The PDK used here is IHP SG13G2 with a modified .lib file: the timing, capacitance and power values were changed, while the .lef, .gds and wire RC files are unchanged. All results below are for the modified .lib, and differ from what the original PDK gives.

**config.mk**
```make
export PLATFORM = ihp-sg13g2
export DESIGN_NAME = conv_ofmap_size_calc
export DESIGN_NICKNAME = d
export VERILOG_FILES = /design/src/rtl/conv_ofmap_size_calc_pkg.sv /design/src/rtl/conv_ofmap_num_chk.sv /design/src/rtl/conv_ofmap_size_calc.sv
export SDC_FILE = /design/constraint.sdc
export NUM_CORES = 1
export LEC_CHECK = 0
export BUFFER_PORTS_ARGS = -buffer_cell sg13g2_buf_4
export CAP_MARGIN = 25
export CORE_MARGIN = 20
export CORE_UTILIZATION = 50
export DETAILED_ROUTE_END_ITERATION = 8
export HOLD_SLACK_MARGIN = 0.12
export LIB_FILES = /design/modified/sg13g2_stdcell_typ_1p20V_25C.lib
export PLACE_DENSITY_LB_ADDON = 0.05
export SETUP_SLACK_MARGIN = 0.3
export SLEW_MARGIN = 20
export SYNTH_ARGS = -nofsm -noshare
export SYNTH_HDL_FRONTEND = slang
export SYNTH_SLANG_ARGS = --single-unit
```
**constraint.sdc**
```tcl
create_clock -name aclk -period 8.8 [get_ports aclk]
set_clock_uncertainty 0.1 [all_clocks]
set_input_delay 0.44 -clock aclk [delete_from_list [all_inputs] [get_ports aclk]]
set_output_delay 0.44 -clock aclk [all_outputs]
set_load 0.05 [all_outputs]
```
**src/rtl/conv_ofmap_size_calc_pkg.sv**
```systemverilog
// conv_ofmap_size_calc_pkg: field widths, divider packing, latched config and FSM states
package conv_ofmap_size_calc_pkg;
  localparam int IMG_W = 16;
  localparam int PAD_W = 3;
  localparam int STR_W = 3;
  localparam int KER_W = 8;
  localparam int NUM_W = 18;
  localparam int DIV_W = 24;
  localparam int DIV_DIVISOR_LSB = 16;
  typedef enum logic [2:0] {IDLE, CHK, REQ_W, WAIT_W, REQ_H, WAIT_H, DONE} state_e;
  typedef struct packed {
    logic [IMG_W-1:0] ifmap_w;
    logic [IMG_W-1:0] ifmap_h;
    logic [PAD_W-1:0] pad_l;
    logic [PAD_W-1:0] pad_r;
    logic [PAD_W-1:0] pad_t;
    logic [PAD_W-1:0] pad_b;
    logic [KER_W-1:0] ext_kw;
    logic [KER_W-1:0] ext_kh;
    logic [STR_W-1:0] stride_h;
    logic [STR_W-1:0] stride_v;
  } cfg_t;
  function automatic logic [DIV_W-1:0] div_pack(input logic [STR_W-1:0] divisor, input logic [IMG_W-1:0] dividend);
    logic [DIV_W-1:0] d;
    d = '0;
    d[DIV_DIVISOR_LSB +: STR_W] = divisor;
    d[IMG_W-1:0] = dividend;
    return d;
  endfunction
endpackage

```
**src/rtl/conv_ofmap_num_chk.sv**
```systemverilog
// conv_ofmap_num_chk: per-axis dividends of the output-size formula plus the illegal-config flag
//   cfg_i   latched layer configuration
//   num_w_o ifmap_w + pad_l + pad_r - ext_kw, 18-bit signed
//   num_h_o ifmap_h + pad_t + pad_b - ext_kh, 18-bit signed
//   err_o   a dividend outside 0..65535 or a zero stride
module conv_ofmap_num_chk
  import conv_ofmap_size_calc_pkg::*;
(
  input  cfg_t                    cfg_i,
  output logic signed [NUM_W-1:0] num_w_o,
  output logic signed [NUM_W-1:0] num_h_o,
  output logic                    err_o
);
  assign num_w_o = NUM_W'(cfg_i.ifmap_w) + NUM_W'(cfg_i.pad_l) + NUM_W'(cfg_i.pad_r) - NUM_W'(cfg_i.ext_kw);
  assign num_h_o = NUM_W'(cfg_i.ifmap_h) + NUM_W'(cfg_i.pad_t) + NUM_W'(cfg_i.pad_b) - NUM_W'(cfg_i.ext_kh);
  // bit 17 set means negative, bit 16 set (with 17 clear) means above 65535
  assign err_o = (|num_w_o[NUM_W-1:IMG_W]) | (|num_h_o[NUM_W-1:IMG_W]) | ~|cfg_i.stride_h | ~|cfg_i.stride_v;
endmodule

```
**src/rtl/conv_ofmap_size_calc.sv**
```systemverilog
// conv_ofmap_size_calc: output feature-map width/height via two requests to a shared divider
//   aclk/aresetn/aclken             clock, async active-low reset, clock enable
//   cfg_*  / cfg_valid/cfg_ready    layer configuration handshake
//   m_div_axis_*                    divider request {5'b0, divisor, dividend}
//   s_div_axis_*                    divider result  {rsv, remainder, quotient}
//   res_ofmap_w/h, res_err, res_*   result handshake; sizes read 0 when res_err
module conv_ofmap_size_calc
  import conv_ofmap_size_calc_pkg::*;
#(
  parameter int SIM_DELAY = 1
) (
  input  logic             aclk,
  input  logic             aresetn,
  input  logic             aclken,
  input  logic [IMG_W-1:0] cfg_ifmap_w,
  input  logic [IMG_W-1:0] cfg_ifmap_h,
  input  logic [PAD_W-1:0] cfg_pad_l,
  input  logic [PAD_W-1:0] cfg_pad_r,
  input  logic [PAD_W-1:0] cfg_pad_t,
  input  logic [PAD_W-1:0] cfg_pad_b,
  input  logic [KER_W-1:0] cfg_ext_kw,
  input  logic [KER_W-1:0] cfg_ext_kh,
  input  logic [STR_W-1:0] cfg_stride_h,
  input  logic [STR_W-1:0] cfg_stride_v,
  input  logic             cfg_valid,
  output logic             cfg_ready,
  output logic [DIV_W-1:0] m_div_axis_data,
  output logic             m_div_axis_valid,
  input  logic             m_div_axis_ready,
  input  logic [DIV_W-1:0] s_div_axis_data,
  input  logic             s_div_axis_valid,
  output logic             s_div_axis_ready,
  output logic [IMG_W-1:0] res_ofmap_w,
  output logic [IMG_W-1:0] res_ofmap_h,
  output logic             res_err,
  output logic             res_valid,
  input  logic             res_ready
);
  state_e state_q, state_d;
  cfg_t cfg_q, cfg_d, cfg_in;
  logic [DIV_W-1:0] div_data_q, div_data_d;
  logic [IMG_W-1:0] res_w_q, res_w_d, res_h_q, res_h_d;
  logic err_q, err_d;
  logic signed [NUM_W-1:0] num_w, num_h;
  logic chk_err;
  logic [IMG_W:0] quot_inc;
  logic unused_sink;
  conv_ofmap_num_chk u_num_chk (
    .cfg_i   (cfg_q),
    .num_w_o (num_w),
    .num_h_o (num_h),
    .err_o   (chk_err)
  );
  assign cfg_in = {cfg_ifmap_w, cfg_ifmap_h, cfg_pad_l, cfg_pad_r, cfg_pad_t, cfg_pad_b,
                   cfg_ext_kw, cfg_ext_kh, cfg_stride_h, cfg_stride_v};
  assign cfg_ready        = aclken & (state_q == IDLE);
  assign m_div_axis_valid = aclken & ((state_q == REQ_W) | (state_q == REQ_H));
  assign s_div_axis_ready = aclken & ((state_q == WAIT_W) | (state_q == WAIT_H));
  assign res_valid        = aclken & (state_q == DONE);
  assign m_div_axis_data  = div_data_q;
  assign res_err          = err_q;
  assign res_ofmap_w      = err_q ? '0 : res_w_q;
  assign res_ofmap_h      = err_q ? '0 : res_h_q;
  // 17-bit sum so a quotient of 65535 turns into an overflow error instead of wrapping
  assign quot_inc = {1'b0, s_div_axis_data[IMG_W-1:0]} + (IMG_W+1)'(1);
  // remainder/reserved bits and the dividends' range bits are intentionally unused here;
  // SIM_DELAY is an interface-compatibility parameter, the RTL carries no delays
  assign unused_sink = ^{s_div_axis_data[DIV_W-1:IMG_W], num_w[NUM_W-1:IMG_W], num_h[NUM_W-1:IMG_W], SIM_DELAY[0]};
  always_comb begin
    state_d    = state_q;
    cfg_d      = cfg_q;
    div_data_d = div_data_q;
    res_w_d    = res_w_q;
    res_h_d    = res_h_q;
    err_d      = err_q;
    case (state_q)
      IDLE: if (cfg_valid && cfg_ready) begin
        cfg_d   = cfg_in;
        res_w_d = '0;
        res_h_d = '0;
        err_d   = 1'b0;
        state_d = CHK;
      end
      CHK: begin
        err_d      = chk_err;
        div_data_d = chk_err ? div_data_q : div_pack(cfg_q.stride_h, num_w[IMG_W-1:0]);
        state_d    = chk_err ? DONE : REQ_W;
      end
      REQ_W: state_d = (m_div_axis_valid && m_div_axis_ready) ? WAIT_W : REQ_W;
      WAIT_W: if (s_div_axis_valid && s_div_axis_ready) begin
        res_w_d    = quot_inc[IMG_W-1:0];
        err_d      = err_q | quot_inc[IMG_W];
        div_data_d = div_pack(cfg_q.stride_v, num_h[IMG_W-1:0]);
        state_d    = REQ_H;
      end
      REQ_H: state_d = (m_div_axis_valid && m_div_axis_ready) ? WAIT_H : REQ_H;
      WAIT_H: if (s_div_axis_valid && s_div_axis_ready) begin
        res_h_d = quot_inc[IMG_W-1:0];
        err_d   = err_q | quot_inc[IMG_W];
        state_d = DONE;
      end
      DONE: state_d = (res_valid && res_ready) ? IDLE : DONE;
      default: state_d = IDLE;
    endcase
  end
  always_ff @(posedge aclk or negedge aresetn)
    if (!aresetn) begin
      state_q    <= IDLE;
      cfg_q      <= '0;
      div_data_q <= '0;
      res_w_q    <= '0;
      res_h_q    <= '0;
      err_q      <= 1'b0;
    end else if (aclken) begin
      state_q    <= state_d;
      cfg_q      <= cfg_d;
      div_data_q <= div_data_d;
      res_w_q    <= res_w_d;
      res_h_q    <= res_h_d;
      err_q      <= err_d;
    end
endmodule
```
**ihp-sg13g2_excerpts/config.mk**
```make
# From ihp-sg13g2/config.mk (excerpt)
# A value set with ?= is a default, which the design's own settings replace.
export DONT_USE_CELLS += \
sg13g2_lgcp_1 \
sg13g2_sighold \
sg13g2_slgcp_1 \
sg13g2_dfrbp_2
export CORE_MARGIN ?= 17.5
export PLACE_DENSITY ?= 0.65
export MIN_ROUTING_LAYER    ?= Metal2
export MAX_ROUTING_LAYER    ?= Metal5
```
**ihp-sg13g2_excerpts/tech.lef**
```lef
# From ihp-sg13g2/lef/sg13g2_tech.lef (excerpt)
LAYER Metal2
  TYPE ROUTING ;
  DIRECTION VERTICAL ;
  PITCH 0.48 ;
  WIDTH 0.20 ;
END Metal2
LAYER Metal3
  TYPE ROUTING ;
  DIRECTION HORIZONTAL ;
  PITCH 0.42 ;
  WIDTH 0.20 ;
END Metal3
LAYER Metal4
  TYPE ROUTING ;
  DIRECTION VERTICAL ;
  PITCH 0.48 ;
  WIDTH 0.20 ;
END Metal4
LAYER Metal5
  TYPE ROUTING ;
  DIRECTION HORIZONTAL ;
  PITCH 0.42 ;
  WIDTH 0.20 ;
END Metal5
# From ihp-sg13g2/lef/sg13g2_stdcell.lef (excerpt)
SITE CoreSite
  CLASS CORE ;
  SIZE 0.48 BY 3.78 ;
END CoreSite
```
**ihp-sg13g2_excerpts/setRC.tcl**
```tcl
# From ihp-sg13g2/setRC.tcl (excerpt)
# Resistance in kohm and capacitance in pF, per um of wire. Final timing uses extracted values instead.
set_layer_rc -layer Metal2 -resistance 2.53519E-03 -capacitance 1.69121E-04
set_layer_rc -layer Metal3 -resistance 1.54329E-03 -capacitance 1.82832E-04
set_layer_rc -layer Metal4 -resistance 6.31424E-04 -capacitance 1.66454E-04
set_layer_rc -layer Metal5 -resistance 6.84051E-04 -capacitance 8.57431E-05
set_wire_rc -signal -resistance 2.07259E-03 -capacitance 1.73072E-04
set_wire_rc -clock -resistance 2.48603E-03 -capacitance 1.44812E-04
```
**ihp-sg13g2_excerpts/modified/cells.lib**
```liberty
/* modified .lib (not the original values) */
/* Excerpt of the modified library that the flow read. Cells: for some kinds of gate, the type with
   the most instances after synthesis (run 1). Some cells of the worst setup path after synthesis
   (run 1) are included. Delay tables are given for some arcs of that path, cut to the rows and
   columns near its slews and loads. Where several tables fit an arc's edges, the slowest sets its
   delay; tables that set no delay on this path are left out. Further tables are examples, with
   their first few index points only. Everything else is left out. */
/* /design/modified/sg13g2_stdcell_typ_1p20V_25C.lib (modified) */
library (sg13g2_stdcell_typ_1p20V_25C) {
  delay_model : table_lookup;
  capacitive_load_unit (1,pf);
  leakage_power_unit : "1pW";
  time_unit : "1ns";
  voltage_unit : "1V";
  input_threshold_pct_fall : 50;
  input_threshold_pct_rise : 50;
  nom_voltage : 1.2;
  output_threshold_pct_fall : 50;
  output_threshold_pct_rise : 50;
  slew_lower_threshold_pct_fall : 20;
  slew_lower_threshold_pct_rise : 20;
  slew_upper_threshold_pct_fall : 80;
  slew_upper_threshold_pct_rise : 80;
  power_lut_template (POWER_7x7ds1) {
    variable_1 : input_transition_time;
    variable_2 : total_output_net_capacitance;
  }
  lu_table_template (TIMING_DELAY_7x7ds1) {
    variable_1 : input_net_transition;
    variable_2 : total_output_net_capacitance;
  }
  power_lut_template (passive_POWER_7x1ds1) {
    variable_1 : input_transition_time;
  }
  cell (sg13g2_a21oi_1) {
    area : 9.072;
    cell_leakage_power : 179.729;
    pin (Y) {
      direction : "output";
      function : "!((A1*A2)+B1)";
    }
    pin (A1) {
      direction : "input";
      capacitance : 0.0029235;
    }
    pin (A2) {
      direction : "input";
      capacitance : 0.00295801;
    }
    pin (B1) {
      direction : "input";
      capacitance : 0.00279194;
    }
  }
  cell (sg13g2_a221oi_1) {
    area : 14.5152;
    pin (Y) {
      direction : "output";
      function : "!((A1*A2)+(B1*B2)+C1)";
      timing () {
        related_pin : "B1";
        timing_sense : negative_unate;
        timing_type : combinational;
        when : "(A1 * !A2 * B2 * !C1)";
        cell_fall (TIMING_DELAY_7x7ds1) {
          index_1 ("0.174, 0.3294");
          index_2 ("0.001, 0.0234, 0.039");
          values ( \
            "0.098283, 0.222422, 0.291339", \
            "0.126524, 0.282523, 0.362307" \
          );
        }
      }
    }
    pin (A1) {
      direction : "input";
      capacitance : 0.00287755;
    }
    pin (A2) {
      direction : "input";
      capacitance : 0.0029124;
    }
    pin (B1) {
      direction : "input";
      capacitance : 0.00283679;
    }
    pin (B2) {
      direction : "input";
      capacitance : 0.00292997;
    }
    pin (C1) {
      direction : "input";
      capacitance : 0.00277022;
    }
  }
  cell (sg13g2_and2_1) {
    area : 9.072;
    cell_leakage_power : 152.747;
    pin (X) {
      direction : "output";
      function : "(A*B)";
    }
    pin (A) {
      direction : "input";
      capacitance : 0.00261884;
    }
    pin (B) {
      direction : "input";
      capacitance : 0.0026122;
    }
  }
  cell (sg13g2_and4_1) {
    area : 14.5152;
    pin (X) {
      direction : "output";
      function : "(A*B*C*D)";
      timing () {
        related_pin : "D";
        timing_sense : positive_unate;
        timing_type : combinational;
        cell_rise (TIMING_DELAY_7x7ds1) {
          index_1 ("0.0186, 0.0966");
          index_2 ("0.001, 0.0234, 0.039");
          values ( \
            "0.213694, 0.340448, 0.410104", \
            "0.256457, 0.383797, 0.453259" \
          );
        }
      }
    }
    pin (A) {
      direction : "input";
      capacitance : 0.00244086;
    }
    pin (B) {
      direction : "input";
      capacitance : 0.00257066;
    }
    pin (C) {
      direction : "input";
      capacitance : 0.00256593;
    }
    pin (D) {
      direction : "input";
      capacitance : 0.00257412;
    }
  }
  cell (sg13g2_buf_1) {
    area : 7.2576;
    cell_leakage_power : 215.118;
    pin (X) {
      direction : "output";
      function : "A";
    }
    pin (A) {
      direction : "input";
      capacitance : 0.00208232;
    }
  }
  cell (sg13g2_buf_8) {
    area : 23.5872;
    pin (X) {
      direction : "output";
      function : "A";
      timing () {
        related_pin : "A";
        timing_sense : positive_unate;
        timing_type : combinational;
        cell_rise (TIMING_DELAY_7x7ds1) {
          index_1 ("0.0186, 0.0966, 0.174, 0.3294");
          index_2 ("0.001, 0.1872");
          values ( \
            "0.0860404, 0.198215", \
            "0.144265, 0.25825", \
            "0.182145, 0.299154", \
            "0.23692, 0.360802" \
          );
        }
      }
    }
    pin (A) {
      direction : "input";
      capacitance : 0.00788052;
    }
  }
  cell (sg13g2_dfrbpq_1) {
    area : 48.9888;
    cell_leakage_power : 770.879;
    pin (Q) {
      direction : "output";
      function : "IQ";
      timing () {
        related_pin : "CLK";
        timing_sense : non_unate;
        timing_type : rising_edge;
        cell_rise (TIMING_DELAY_7x7ds1) {
          index_1 ("0.0186, 0.0966, 0.174");
          index_2 ("0.001, 0.0234, 0.039");
          values ( \
            "0.221963, 0.31461, 0.376118", \
            "0.275314, 0.368777, 0.43045", \
            "0.311764, 0.405055, 0.466713" \
          );
        }
      }
    }
    pin (CLK) {
      direction : "input";
      capacitance : 0.0025758;
      internal_power () {
        rise_power (passive_POWER_7x1ds1) {
          index_1 ("0.0186, 0.0966, 0.174");
          values ( \
            "0.012041, 0.0116199, 0.0116487" \
          );
        }
      }
    }
    pin (D) {
      direction : "input";
      capacitance : 0.00132025;
    }
    pin (RESET_B) {
      direction : "input";
      capacitance : 0.00473059;
    }
    ff (IQ,IQN) {
      clear : "RESET_B'";
      clocked_on : "CLK";
      next_state : "D";
    }
  }
  cell (sg13g2_inv_1) {
    area : 5.4432;
    cell_leakage_power : 74.3438;
    pin (Y) {
      direction : "output";
      function : "!(A)";
      timing () {
        related_pin : "A";
        timing_sense : negative_unate;
        timing_type : combinational;
        cell_rise (TIMING_DELAY_7x7ds1) {
          index_1 ("0.0186, 0.0966, 0.174");
          index_2 ("0.001, 0.0234, 0.039");
          values ( \
            "0.0306414, 0.126496, 0.190924", \
            "0.0593518, 0.189795, 0.25679", \
            "0.0736944, 0.239935, 0.314743" \
          );
        }
      }
    }
    pin (A) {
      direction : "input";
      capacitance : 0.00375636;
    }
  }
  cell (sg13g2_mux2_1) {
    area : 18.144;
    cell_leakage_power : 490.215;
    pin (X) {
      direction : "output";
      function : "(!S*A0)+(S*A1)";
      timing () {
        related_pin : "A0";
        timing_sense : positive_unate;
        timing_type : combinational;
        cell_rise (TIMING_DELAY_7x7ds1) {
          index_1 ("0.0186, 0.0966");
          index_2 ("0.001, 0.0234, 0.039");
          values ( \
            "0.0824283, 0.156109, 0.202423", \
            "0.119481, 0.193509, 0.239924" \
          );
        }
      }
      internal_power () {
        related_pin : "S";
        rise_power (POWER_7x7ds1) {
          index_1 ("0.0186, 0.0966");
          index_2 ("0.001, 0.0234, 0.039");
          values ( \
            "0.00571837, 0.00595814, 0.00597547", \
            "0.00566082, 0.00588844, 0.00592523" \
          );
        }
      }
    }
    pin (A0) {
      direction : "input";
      capacitance : 0.00239127;
    }
    pin (A1) {
      direction : "input";
      capacitance : 0.00248076;
    }
    pin (S) {
      direction : "input";
      capacitance : 0.00434327;
    }
  }
  cell (sg13g2_nand2_1) {
    area : 7.2576;
    cell_leakage_power : 160.866;
    pin (Y) {
      direction : "output";
      function : "!(A*B)";
    }
    pin (A) {
      direction : "input";
      capacitance : 0.00378057;
    }
    pin (B) {
      direction : "input";
      capacitance : 0.00390134;
    }
  }
  cell (sg13g2_nand4_1) {
    area : 10.8864;
    pin (Y) {
      direction : "output";
      function : "!(A*B*C*D)";
      timing () {
        related_pin : "A";
        timing_sense : negative_unate;
        timing_type : combinational;
        cell_rise (TIMING_DELAY_7x7ds1) {
          index_1 ("0.0186, 0.0966");
          index_2 ("0.001, 0.0234");
          values ( \
            "0.0373385, 0.124331", \
            "0.0719597, 0.183577" \
          );
        }
      }
    }
    pin (A) {
      direction : "input";
      capacitance : 0.00376105;
    }
    pin (B) {
      direction : "input";
      capacitance : 0.00394355;
    }
    pin (C) {
      direction : "input";
      capacitance : 0.00396808;
    }
    pin (D) {
      direction : "input";
      capacitance : 0.00392914;
    }
  }
  cell (sg13g2_nor2b_1) {
    area : 9.072;
    cell_leakage_power : 134.166;
    pin (Y) {
      direction : "output";
      function : "!(A+!B_N)";
      timing () {
        related_pin : "A";
        timing_sense : negative_unate;
        timing_type : combinational;
        cell_rise (TIMING_DELAY_7x7ds1) {
          index_1 ("0.0186, 0.0966, 0.174");
          index_2 ("0.001, 0.0234, 0.039");
          values ( \
            "0.0300237, 0.142875, 0.219518", \
            "0.049516, 0.172856, 0.249597", \
            "0.0600239, 0.201282, 0.279233" \
          );
        }
      }
    }
    pin (A) {
      direction : "input";
      capacitance : 0.00353741;
    }
    pin (B_N) {
      direction : "input";
      capacitance : 0.00274178;
    }
  }
  cell (sg13g2_o21ai_1) {
    area : 9.072;
    cell_leakage_power : 155.767;
    pin (Y) {
      direction : "output";
      function : "!((A1+A2)*B1)";
      timing () {
        related_pin : "A2";
        timing_sense : negative_unate;
        timing_type : combinational;
        cell_rise (TIMING_DELAY_7x7ds1) {
          index_1 ("0.0186, 0.0966, 0.174");
          index_2 ("0.001, 0.0234");
          values ( \
            "0.0672564, 0.248819", \
            "0.101082, 0.289791", \
            "0.124823, 0.329814" \
          );
        }
      }
    }
    pin (A1) {
      direction : "input";
      capacitance : 0.0043493;
    }
    pin (A2) {
      direction : "input";
      capacitance : 0.00430937;
    }
    pin (B1) {
      direction : "input";
      capacitance : 0.00414042;
    }
  }
  cell (sg13g2_or2_1) {
    area : 9.072;
    cell_leakage_power : 205.662;
    pin (X) {
      direction : "output";
      function : "(A+B)";
      timing () {
        related_pin : "A";
        timing_sense : positive_unate;
        timing_type : combinational;
        cell_rise (TIMING_DELAY_7x7ds1) {
          index_1 ("0.0186, 0.0966");
          index_2 ("0.001, 0.0234");
          values ( \
            "0.060876, 0.132128", \
            "0.101013, 0.17283" \
          );
        }
      }
    }
    pin (A) {
      direction : "input";
      capacitance : 0.00251812;
    }
    pin (B) {
      direction : "input";
      capacitance : 0.00234306;
    }
  }
  cell (sg13g2_tielo) {
    area : 7.2576;
    cell_leakage_power : 102.391;
    pin (L_LO) {
      direction : "output";
      function : "0";
    }
  }
  cell (sg13g2_xnor2_1) {
    area : 14.5152;
    cell_leakage_power : 370.057;
    pin (Y) {
      direction : "output";
      function : "!(A^B)";
      timing () {
        related_pin : "A";
        timing_sense : non_unate;
        timing_type : combinational;
        cell_rise (TIMING_DELAY_7x7ds1) {
          index_1 ("0.0186, 0.0966");
          index_2 ("0.001, 0.0234");
          values ( \
            "0.0549401, 0.188279", \
            "0.0827572, 0.220769" \
          );
        }
      }
      internal_power () {
        related_pin : "B";
        rise_power (POWER_7x7ds1) {
          index_1 ("0.0186, 0.0966, 0.174");
          index_2 ("0.001, 0.0234");
          values ( \
            "0.0058069, 0.00578277", \
            "0.00556075, 0.00567584", \
            "0.00556483, 0.00568601" \
          );
        }
      }
    }
    pin (A) {
      direction : "input";
      capacitance : 0.00674615;
    }
    pin (B) {
      direction : "input";
      capacitance : 0.00610597;
    }
  }
}
```
# results with the modified .lib
Word level (Yosys, flattened, before mapping)
Cells that the tools add are included.
{"block": "classes", "n_addsub": 7, "eq_ne": 11, "mux": 20, "bitwise_logic": 10, "reduce_logical": 22}
{"op": "16-bit two-way mux", "count": 4}
{"op": "16-bit case mux with 2 select lines", "count": 2}
{"op": "24-bit two-way mux", "count": 2}
{"op": "24-bit case mux with 2 select lines", "count": 1}
{"op": "18-bit by 3-bit adder with 18-bit output", "count": 2}
{"op": "18-bit by 8-bit subtractor with 18-bit output", "count": 2}
{"op": "16-bit by 3-bit adder with 17-bit output", "count": 2}
{"op": "3-bit case mux with 7 select lines", "count": 1}
{"op": "4-bit AND reduction", "count": 5}
{"op": "16-bit by 1-bit adder with 17-bit output, second input constant", "count": 1}
{"op": "3-bit two-way mux", "count": 5}
{"op": "3-bit == test, second input constant", "count": 3}
{"op": "2-bit by 1-bit inequality test with 1-bit output, second input constant", "count": 4}
{"op": "3-bit by 2-bit == test with 1-bit output, second input constant", "count": 2}
{"op": "1-bit OR", "count": 6}
{"op": "2-bit nonzero test", "count": 3}
{"op": "2-bit OR reduction", "count": 3}
{"op": "3-bit OR reduction", "count": 2}
{"op": "1-bit bitwise AND", "count": 4}
{"op": "1-bit logical AND", "count": 4}
{"op": "1-bit two-way mux", "count": 4}
{"op": "3-bit by 1-bit == test with 1-bit output, second input constant", "count": 1}
{"op": "3-bit zero test", "count": 1}
{"op": "1-bit case mux with 3 select lines", "count": 1}
{"op": "other kinds (4)", "count": 5}
{"block": "totals", "register_bits": 126, "elab_cells": 85}

Depth between registers and ports, before layout
Gate-level depths: netlist (run 1).
{"block": "depth", "word_depth": 9, "depth_mapped": 16, "ltp_nobuf": 11}

Hierarchy
From an unflattened synthesis (run 1), not the netlist that was laid out.
{"block": "unflattened", "cells_unflattened": 933, "hier_area_um2": 15048.1}
{"module": "conv_ofmap_size_calc", "n_inst": 1, "cells_each": 455, "area_per_inst_um2": 10216.7}
{"module": "conv_ofmap_num_chk", "n_inst": 1, "cells_each": 478, "area_per_inst_um2": 4831.3}

Worst setup path after synthesis (run 1)
Ideal clock, no wire load.
{"block": "synth_timing", "path_kind": "flip-flop to flip-flop", "from": "register cfg_q[50] (netlist name)", "to": "register div_data_q[0] (netlist: m_div_axis_data[0])", "arrival_ps": 2652, "t_required_ps": 8513, "setup_slack_ps": 5861, "stages_incl_launch_ff": 17, "path_buffers": 5, "synth_period_minus_slack_ps": 2939, "path_cell_list": "dfrbpq_1 > buf_16 > nand2_2 > a221oi_1 > buf_4 > buf_16 > and4_1 > buf_8 > nand2_2 > nand4_1 > o21ai_1 > o21ai_1 > a221oi_1 > a21oi_2 > buf_8 > nand2_2 > o21ai_1"}
{"block": "synth_via", "elab_chain_cells": 9}
{"item": "start, declared", "line": "conv_ofmap_size_calc.sv:40", "rtl": "cfg_t cfg_q, cfg_d, cfg_in;"}
{"item": "start signal, assigned", "line": "conv_ofmap_size_calc.sv:116", "rtl": "cfg_q <= cfg_d;"}
{"item": "16-bit by 3-bit adder with 17-bit output *", "line": "conv_ofmap_num_chk.sv:14", "rtl": "assign num_w_o = NUM_W'(cfg_i.ifmap_w) + NUM_W'(cfg_i.pad_l) + NUM_W'(cfg_i.pad_r) - NUM_W'(cfg_i.ext_kw);"}
{"item": "18-bit by 3-bit adder with 18-bit output *", "line": "conv_ofmap_num_chk.sv:14"}
{"item": "18-bit by 8-bit subtractor with 18-bit output *", "line": "conv_ofmap_num_chk.sv:14"}
{"item": "2-bit OR reduction", "line": "conv_ofmap_num_chk.sv:17", "rtl": "assign err_o = (|num_w_o[NUM_W-1:IMG_W]) | (|num_h_o[NUM_W-1:IMG_W]) | ~|cfg_i.stride_h | ~|cfg_i.stride_v;"}
{"item": "1-bit OR (3 in a row)", "line": "conv_ofmap_num_chk.sv:17"}
{"item": "2-bit inequality test (no line)"}
{"item": "4-bit AND reduction (no line)"}
{"item": "end signal, assigned", "line": "conv_ofmap_size_calc.sv:117", "rtl": "div_data_q <= div_data_d;"}
{"item": "end, declared", "line": "conv_ofmap_size_calc.sv:41", "rtl": "logic [DIV_W-1:0] div_data_q, div_data_d;"}
Mark *: on every way between the ends. The rest lies on a longest branch, timed or not. The select of a mux whose other input is x is not followed.
A chain may end at the register's enable or synchronous reset.

Worst setup path in the final report (run 1)
{"block": "layout_timing", "from": "register cfg_q[25] (netlist name)", "to": "register div_data_q[3] (netlist: m_div_axis_data[3])"}
{"block": "layout_via", "elab_chain_cells": 9}
{"item": "16-bit by 3-bit adder with 17-bit output *", "line": "conv_ofmap_num_chk.sv:15", "rtl": "assign num_h_o = NUM_W'(cfg_i.ifmap_h) + NUM_W'(cfg_i.pad_t) + NUM_W'(cfg_i.pad_b) - NUM_W'(cfg_i.ext_kh);"}
{"item": "18-bit by 3-bit adder with 18-bit output *", "line": "conv_ofmap_num_chk.sv:15"}
{"item": "18-bit by 8-bit subtractor with 18-bit output *", "line": "conv_ofmap_num_chk.sv:15"}
{"item": "2-bit OR reduction", "line": "conv_ofmap_num_chk.sv:17"}
{"item": "1-bit OR (3 in a row)", "line": "conv_ofmap_num_chk.sv:17"}
{"item": "2-bit inequality test (no line)"}
{"item": "4-bit AND reduction (no line)"}
Marked as above.

Cells and area after synthesis (run 1), for the excerpt's cell types
{"lib_cell": "dfrbpq_1", "count": 121, "total_area_um2": 5927.6}
{"lib_cell": "nand2_1", "count": 91, "total_area_um2": 660.4}
{"lib_cell": "o21ai_1", "count": 87, "total_area_um2": 789.3}
{"lib_cell": "mux2_1", "count": 83, "total_area_um2": 1506.0}
{"lib_cell": "xnor2_1", "count": 63, "total_area_um2": 914.5}
{"lib_cell": "buf_1", "count": 58, "total_area_um2": 420.9}
{"lib_cell": "nor2b_1", "count": 53, "total_area_um2": 480.8}
{"lib_cell": "a21oi_1", "count": 51, "total_area_um2": 462.7}
{"lib_cell": "inv_1", "count": 35, "total_area_um2": 190.5}
{"lib_cell": "a221oi_1", "count": 21, "total_area_um2": 304.8}
{"lib_cell": "and2_1", "count": 17, "total_area_um2": 154.2}
{"lib_cell": "nand4_1", "count": 16, "total_area_um2": 174.2}
{"lib_cell": "buf_8", "count": 14, "total_area_um2": 330.2}
{"lib_cell": "or2_1", "count": 9, "total_area_um2": 81.6}
{"lib_cell": "and4_1", "count": 4, "total_area_um2": 58.1}
{"lib_cell": "tielo", "count": 1, "total_area_um2": 7.3}
{"lib_cell": "types not in the excerpt (24)", "count": 272, "total_area_um2": 2944.4}
{"lib_cell": "total", "count": 996, "total_area_um2": 15407.5}

Cell delays on the worst setup path before layout (run 1)
Ideal clock, no wire load.
{"block": "synth_path_start", "path_kind": "flip-flop to flip-flop", "launch_clock_arrival_ns": 0.0000}
{"lib_cell": "dfrbpq_1", "arc": "CLK->Q", "edge_in_out": "rise->rise", "input_transition_ns": 0.0000, "fanout": 1, "output_load_pF": 0.0160, "cell_delay_ns": 0.2709}
{"lib_cell": "buf_16", "arc": "A->X", "edge_in_out": "rise->rise", "input_transition_ns": 0.1058, "fanout": 9, "output_load_pF": 0.0342, "cell_delay_ns": 0.1590}
{"lib_cell": "nand2_2", "arc": "B->Y", "edge_in_out": "rise->fall", "input_transition_ns": 0.0408, "fanout": 4, "output_load_pF": 0.0167, "cell_delay_ns": 0.1037}
{"lib_cell": "a221oi_1", "arc": "B2->Y", "edge_in_out": "fall->rise", "input_transition_ns": 0.0892, "fanout": 1, "output_load_pF": 0.0036, "cell_delay_ns": 0.1580}
{"lib_cell": "buf_4", "arc": "A->X", "edge_in_out": "rise->rise", "input_transition_ns": 0.1180, "fanout": 4, "output_load_pF": 0.0254, "cell_delay_ns": 0.2173}
{"lib_cell": "buf_16", "arc": "A->X", "edge_in_out": "rise->rise", "input_transition_ns": 0.0709, "fanout": 10, "output_load_pF": 0.0332, "cell_delay_ns": 0.1350}
{"lib_cell": "and4_1", "arc": "D->X", "edge_in_out": "rise->rise", "input_transition_ns": 0.0379, "fanout": 1, "output_load_pF": 0.0080, "cell_delay_ns": 0.2640}
{"lib_cell": "buf_8", "arc": "A->X", "edge_in_out": "rise->rise", "input_transition_ns": 0.0899, "fanout": 4, "output_load_pF": 0.0183, "cell_delay_ns": 0.1499}
{"lib_cell": "nand2_2", "arc": "B->Y", "edge_in_out": "rise->fall", "input_transition_ns": 0.0401, "fanout": 2, "output_load_pF": 0.0072, "cell_delay_ns": 0.0740}
{"lib_cell": "nand4_1", "arc": "A->Y", "edge_in_out": "fall->rise", "input_transition_ns": 0.0632, "fanout": 1, "output_load_pF": 0.0043, "cell_delay_ns": 0.0718}
{"lib_cell": "o21ai_1", "arc": "B1->Y", "edge_in_out": "rise->fall", "input_transition_ns": 0.0792, "fanout": 2, "output_load_pF": 0.0064, "cell_delay_ns": 0.0838}
{"lib_cell": "o21ai_1", "arc": "A2->Y", "edge_in_out": "fall->rise", "input_transition_ns": 0.0683, "fanout": 6, "output_load_pF": 0.0209, "cell_delay_ns": 0.2544}
{"lib_cell": "a221oi_1", "arc": "B1->Y", "edge_in_out": "rise->fall", "input_transition_ns": 0.2752, "fanout": 1, "output_load_pF": 0.0058, "cell_delay_ns": 0.1478}
{"lib_cell": "a21oi_2", "arc": "A2->Y", "edge_in_out": "fall->rise", "input_transition_ns": 0.1195, "fanout": 6, "output_load_pF": 0.0340, "cell_delay_ns": 0.1888}
{"lib_cell": "buf_8", "arc": "A->X", "edge_in_out": "rise->rise", "input_transition_ns": 0.1728, "fanout": 10, "output_load_pF": 0.0780, "cell_delay_ns": 0.2299}
{"lib_cell": "nand2_2", "arc": "B->Y", "edge_in_out": "rise->fall", "input_transition_ns": 0.0877, "fanout": 1, "output_load_pF": 0.0040, "cell_delay_ns": 0.0849}
{"lib_cell": "o21ai_1", "arc": "B1->Y", "edge_in_out": "fall->rise", "input_transition_ns": 0.0969, "fanout": 1, "output_load_pF": 0.0013, "cell_delay_ns": 0.0591}
{"block": "synth_capture", "arrival_ns": 2.6524, "t_required_ns": 8.5130, "setup_slack_ns": 5.8606}

# results with the modified .lib
==> results of run 1 <==
==> worst max-delay path: stages (launching register included) <==
cell and delay [ns]:
dfrbpq_1 0.39, nand3_1 0.27, a221oi_1 0.59, buf_1 0.37, buf_1 0.26, nand4_1 0.33, nand2_2 0.18, nand2b_1 0.14
nor3_1 0.16, a22oi_1 0.09, mux2_1 0.20, a21oi_2 0.21, buf_1 0.34, buf_1 0.42, mux2_1 0.25
==> layout by cell type (no fill, tap or decap), drive strengths merged, types with 32 or more instances in the layout <==
master,count
xnor2,63
buf,268
nand2,106
o21ai,87
nor2b,54
a21oi,54
nor2,53
inv,35
dfrbpq,121
dlygate4sd3,83
mux2,87
nand2b,32
==> layout make-up <==
| type | count | area (sq um) |
|---|---|---|
| fillers | 1386 | 9950 |
| tie cells | 5 | 36.3 |
| multi-input cells | 746 | 8190 |
| flip-flops and latches | 121 | 5930 |
| repair buffers | 295 | 3940 |
| clock buffers | 56 | 1570 |
| inverters | 35 | 191 |
==> metrics by stage <==
| step | setup slack (ns) | total power [uW] | instance area (sq um) | instances |
|---|---|---|---|---|
| 2_1_floorplan | 5.86 | 2730 | 15400 | 1000 |
| 3_3_place_gp | 4.41 | 2990 | 16900 | 1119 |
| 3_5_place_dp | 4.32 | 3010 | 16900 | 1119 |
| 4_1_cts | 4.29 | 3820 | 19900 | 1258 |
| 5_1_grt | 3.87 | 4050 | 19900 | 1258 |
| 6_report | 4.33 | 3800 | 19900 | 1258 |
==> state kept, by name, indices dropped and copies added (netlist names) <==
signal / cells
cfg_q: 66
m_div_axis_data: 19
res_h_q: 16
res_w_q: 16
state_q: 3
res_err: 1
==> metal layers <==
metal,global-route usage,vias to the layer above,part of all wire
Metal4,0.00106,0,0.015
Metal1,-,4003,-
Metal3,0.150,100,0.45
Metal2,0.230,3320,0.54
Metal5,0,-,0
==> synthesized netlist by cell type (all sizes together) <==
library cell  number
or3                8
buf               93
nand4             16
nand2b            32
dfrbpq           121
a21o              15
nor4               7
a22oi             10
and2              17
a21oi             54
xor2              22
inv               35
or2               10
and4               5
nor3              28
nor2b             54
mux2              87
nand3b             7
nor2              53
tielo              1
or4                5
xnor2             63
and3               9
nand2            106
nand3             30
o21ai             87
a221oi            21
==> cell families (layout without fill, tap and decap cells) <==
group / Yosys count / after routing / synth area share
AOI/OAI and AO/OA: 187 / 187 / 0.123
buffers and inverters: 128 / 386 / 0.0830
and+or+nand+nor: 387 / 387 / 0.226
other: 1 / 5 / 0.000471
xor gates and xnor gates: 85 / 85 / 0.0801
muxes: 87 / 87 / 0.103
DFF: 121 / 121 / 0.385
==> power by group <==
part           internal [uW]  total, uW  switching (uW)
Clock                    567        771             203
Sequential              1160       1340             176
Combinational            676       1690            1010
Total                   2410       3800            1390
==> worst max-delay path by stage <==
stage,start,end,depth (start not counted)
CTS,cfg_q[25],m_div_axis_data[13],15
finish,cfg_q[25],m_div_axis_data[3],14
floorplan,cfg_q[50],m_div_axis_data[0],16
global route,cfg_q[25],m_div_axis_data[0],15
detailed placement,cfg_q[25],m_div_axis_data[13],15
global placement,cfg_q[25],m_div_axis_data[13],15
==> timing repair <==
action | CTS | global route
resized for setup | 0 | 0
hold endpoints to repair | 96 | 0
hold buffers | 83 | 0
==> metrics.csv, run 1 <==
stage;metric;value;unit
run_status;status;complete, but fails checks;
run_status;violations;fanout limit;
cells_and_area;nets;1350;
grt;grt_antenna_before_repair;0;
timing;fmax;0.224;GHz
clock_tree;clkSinkCount;121;
critical_path;end_kind;flop;
clock_tree;cts_made_buffers;49;
drt;drtIter0Drc;372;
placement;dp_hpwl;24600;um
clock_tree;cts_setup_buffers;0;
critical_path;rr_endpoint;m_div_axis_data[3];
timing;finalSetupViolations;0;
grt;grt.total_usage;0.0933;
hold_path;hp-class;in2reg;
critical_path;reg2reg_slack;4.33;ns
critical_path;cp.required;9.12;ns
drt;wl_metal3;14200;um
drt;wl_metal4;494;um
die;initial_utilization;0.517;
grt;grt_pass1_wl;50900;um
drt;drc;0;
synth;ys_ff_latch;121;
cells_and_area;drive_gt1_frac;0.181;
drt;wirelength;31900;um
clock_tree;clk_path_buf_depth;3;
die;die_h;216;um
clock_tree;htreeDepth;5;
hold_path;worstHoldStart;s_div_axis_data[11];
drt;num_vias;7423;
die;taps;0;
timing;maxSlewHeadroom;0.741;
placement;io_buffers;144;
drt;vias_per_cell;5.90;
pwr;p_per_area;191;nW/um^2
die;num_rows;45;
job;maxCapViolCount;0;
timing;worst_slew_pin_slew;0.650;ns
timing;hold_viol_final;0;
synth;yosys_warnings;1;
clock_tree;clk_latency;0.59;ns
cells_and_area;diodes;0;
critical_path;crit_type;reg2reg;
drt;wirelength_metal2;17200;um
critical_path;crit_path_max_fanout;8;
pwr;ir_drop;2.33;mV
timing;fin_setup_tns;0;ns
die;num_io_pins;158;
hold_path;hold_path_end;res_w_q[11];
hold_path;holdPathStages;4;
grt;overflow;0;
cells_and_area;syn_to_final_growth;28.9;%
pwr;p_leak;1.43;uW
synth;ys_top_cells_by_area;dfrbpq_1 (38%), mux2_1 (9.8%), xnor2_1 (5.9%);
die;dieArea;46500;sq um
die;core;29800;sq um
die;dieWidth;216;um
synth;yosysSeqAreaShare;0.385;
grt;grt_max_degree;17;
drt;dr.pass1.iters;4;
timing;layout_min_cycle_time;4.47;ns
critical_path;cp-start-kind;flop;
drt;wl_per_cell;25.3;um
clock_tree;root_buffer;buf_8;
synth;avgSynthCellArea;15.5;sq um
critical_path;worstReg2RegStart;cfg_q[25];
clock_tree;path_clk_slew;0.04;ns
timing;finalMaxSlewViolations;0;
timing;hold_slack;0.175;ns
synth;syn_inst;996;
synth;synth_area;15400;sq um
timing;drv_fanout;1;
grt;grt_pass1_vias;7971;
cells_and_area;finalCoreUtilization;0.666;
timing;rsz0062_at_grt;false;
clock_tree;tritoncts;built;
drt;drt.antenna.violating_nets;0;
synth;synth_top_area_frac;0.385;
synth;yosysUniqueCellTypes;40;
synth;synth.largest_area_cell;dfrbpq_1;
critical_path;arrival;4.79;ns
placement;gp_congestion;0.516;
timing;finalCritPeriodShare;0.508;
critical_path;r2r_cells;14;
(Power assumes the default switching activity.)
==> run 2: changes to the inputs <==
--- a/config.mk
+++ b/config.mk
@@ -5,6 +5,7 @@
 export SDC_FILE = /design/constraint.sdc
 export NUM_CORES = 1
 export LEC_CHECK = 0
+export ABC_AREA = 1
 export BUFFER_PORTS_ARGS = -buffer_cell sg13g2_buf_4
 export CAP_MARGIN = 25
 export CORE_MARGIN = 20
==> constraint.sdc (replaced) <==
create_clock -name aclk -period 4.43 [get_ports aclk]
set_clock_uncertainty 0.1 [all_clocks]
set_input_delay 0.2215 -clock aclk [delete_from_list [all_inputs] [get_ports aclk]]
set_output_delay 0.2215 -clock aclk [all_outputs]
set_load 0.05 [all_outputs]
# results with the modified .lib
==> run 2 against run 1 <==
  * The flow still finishes with violations (fanout limit)
  * Routed wire length decreased by 9.4%
  * Die area fell by 7.9%
  * Flip-flop and latch count stayed put
  * Worst setup slack worse by 3.9 ns
  * Design area fell by 2.1%
  * Critical path type is now in2reg
==> metrics.csv, run 2 <==
stage;metric;value;unit
run_status;status;complete, but fails checks;
run_status;violations;fanout limit;
placement;placed_cells;1182;
die;dieArea;42800;sq um
timing;fmax;0.252;GHz
critical_path;worstReg2RegStart;state_q[0];
clock_tree;cts_made_buffers;49;
cells_and_area;mostFrequentLayoutCells;nor2_1 (161), inv_1 (153), buf_4 (144);
die;core;27100;sq um
timing;finalSetupViolations;0;
timing;worst_slew_pin_slew;0.736;ns
clock_tree;clkSinkCount;121;
critical_path;arrival;4.29;ns
synth;synth_area;13900;sq um
critical_path;reg2reg_slack;0.82;ns
critical_path;end_kind;flop;
placement;io_buffers;144;
critical_path;critPathLaunch;s_div_axis_data[0];
drt;vias_per_cell;5.24;
die;taps;0;
drt;drtIter0Drc;303;
synth;synth.most_common_cell;nor2_1;
grt;grt_antenna_before_repair;0;
synth;yosys-top-cells-count;nor2_1 (161), inv_1 (153), dfrbpq_1 (121);
grt;grt_pass1_vias;7382;
hold_path;hold_path_end;res_w_q[2];
clock_tree;htreeDepth;5;
drt;wirelength_metal2;15800;um
clock_tree;tritoncts;built;
hold_path;hp-class;reg2reg;
synth;syn_inst;1008;
drt;dr.pass1.iters;4;
hold_path;worstHoldStart;res_w_q[2];
synth;yosysUniqueCellTypes;29;
timing;drv_fanout;1;
die;num_io_pins;158;
die;num_rows;43;
critical_path;path_cells;dlygate4sd3_1, buf_4, nand2_1, nor2b_1, nor2b_1, nand2_1, nor2b_1, nand2_1, nor2b_1, nand2_1, nor2b_1, nand2_1, nor2b_1, nand2_2, inv_1, a21oi_1, dlygate4sd3_1, nor2_1, dlygate4sd3_1, a22oi_1, inv_1;
synth;ys_top_cells_by_area;dfrbpq_1 (43%), nor2_1 (8.4%), inv_1 (6.0%);
hold_path;holdPathStages;2;
critical_path;r2r_cells;11;
grt;grt.total_usage;0.0916;
die;initial_utilization;0.514;
die;dieWidth;207;um
cells_and_area;diodes;0;
synth;synth.largest_area_cell;dfrbpq_1;
critical_path;cp-start-kind;input port;
grt;grt_max_degree;17;
synth;synth_ff_type;dfrbpq_1;
critical_path;crit_type;in2reg;
synth;ys_ff_latch;121;
cells_and_area;syn_to_final_growth;39.6;%
drt;drc;0;
timing;rsz0062_at_grt;false;
synth;avgSynthCellArea;13.8;sq um
cells_and_area;layout_commonest_cell;nor2_1;
timing;finalCritPeriodShare;0.894;
cells_and_area;regMostFlops;cfg_q;
grt;grt_pass1_wl;45700;um
cells_and_area;nets;1436;
drt;wl_per_cell;21.5;um
critical_path;crit_path_max_fanout;3;
placement;dp_hpwl;21400;um
critical_path;rr_endpoint;state_q[0];
timing;hold_viol_final;0;
synth;synth_top_area_frac;0.426;
cells_and_area;largest_reg_flops;66;
timing;maxSlewHeadroom;0.706;
die;die_h;207;um
critical_path;crit_family;buffers and inverters;
pwr;p_per_area;378;nW/um^2
drt;wirelength;28900;um
critical_path;cp_common_cell;nor2b_1;
cells_and_area;fillers;1300;
drt;wl_metal3;12500;um
job;maxCapViolCount;0;
cells_and_area;finalCoreUtilization;0.718;
clock_tree;clk_path_buf_depth;3;
timing;finalMaxSlewViolations;0;
synth;yosysSeqAreaShare;0.426;
timing;layout_min_cycle_time;3.96;ns
critical_path;critPathBufInv;6;
synth;yosys_warnings;1;
clock_tree;clk_latency;0.60;ns
drt;wl_metal4;576;um
critical_path;cp.required;4.76;ns
placement;gp_congestion;0.519;
pwr;ir_drop;4.79;mV
cells_and_area;drive_gt1_frac;0.211;
drt;num_vias;7037;
critical_path;max_stage_delay;0.61;ns
drt;top_layer;Metal5;
pwr;p_leak;1.10;uW
clock_tree;path_clk_slew;0.04;ns
cells_and_area;instances_no_fill;1344;
clock_tree;root_buffer;buf_8;
timing;fin_setup_tns;0;ns
drt;drt.antenna.violating_nets;0;
grt;overflow;0;
critical_path;slowest_stage;dlygate4sd3_1;
run 2: cell count changes after synthesis, moves of 25 or more:
| cell | delta |
|---|---|
| o21ai_1 | -39 |
| nand3_1 | -29 |
| nor2b_2 | +26 |
| a22oi_1 | +25 |
| nor2b_1 | +31 |
| nand2b_1 | -30 |
| buf_1 | -25 |
| nor2_1 | +109 |
| nor3_1 | +40 |
| inv_1 | +118 |
| mux2_1 | -59 |
run 2: kinds of logic (layout without fill, tap and decap cells):
kind of cell | Yosys count | in the layout | synth area share
flip-flops | 121 | 121 | 0.426
buffers and inverters | 200 | 532 | 0.0915
multiplexers | 24 | 24 | 0.0313
other | 1 | 5 | 0.000521
AND/OR/NAND/NOR | 458 | 458 | 0.284
AO/OA/AOI/OAI | 136 | 136 | 0.0955
XOR/XNOR | 68 | 68 | 0.0709
run 2: worst reg2reg max path, stage delays in order (launching register included):
cell and delay (ns):
dfrbpq_1 0.33, inv_1 0.20, nor3_1 0.43, inv_1 0.45, a21oi_1 0.12, dlygate4sd3_1 0.66
nor2_1 0.08, o21ai_1 0.10, inv_1 0.21, nor2_1 0.09, a21oi_1 0.06, dlygate4sd3_1 0.62
run 2: how the worst max path moves through the flow:
stage | slack (ns) | endpoint | cells after the start
after floorplan | 1.44 | m_div_axis_data[10] | 33
after global placement | 0.89 | m_div_axis_data[8] | 29
after detailed placement | 0.83 | m_div_axis_data[14] | 31
after CTS | 0.59 | res_w_q[14] | 21
after global routing | 0.33 | res_h_q[14] | 21
final | 0.47 | res_h_q[14] | 21
run 2: metrics by stage:
step,instance area (sq um),hold WS [ns],setup WS [ns],total power [uW]
after floorplan,13900,0.259,1.44,5030
after global placement,16100,0.317,0.889,5720
after detailed placement,16100,0.322,0.831,5760
after CTS,19400,0.332,0.592,7390
after global routing,19400,0.324,0.332,7880
final,19400,0.338,0.468,7350
run 2: power breakdown:
part	switching (uW)	internal [uW]
clock network	395	1130
registers	234	2370
logic	2020	1200
total	2650	4700
run 2: cell type report:
cell class,instances,area [sq um],share of cell area
Tie cell,5,36.3,0.00187
Clock buffer,56,1570,0.0807
Sequential cell,121,5930,0.305
Multi-Input combinational cell,686,6710,0.345
Timing Repair Buffer,313,4290,0.220
Inverter,163,905,0.0466
run 2: per-layer routing:
| metal | GRT usage | up-vias |
|---|---|---|
| Metal2 | 0.234 | 3015 |
| Metal4 | 0 | 5 |
| Metal5 | 0 | - |
| Metal1 | - | 3927 |
| Metal3 | 0.142 | 90 |
run 2: what timing repair did:
action,4_1_cts,5_1_grt
endpoints found under the hold margin,109,0
setup buffers,0,0
hold buffers,106,0
endpoints found under the setup margin,0,2
resized for setup,0,1
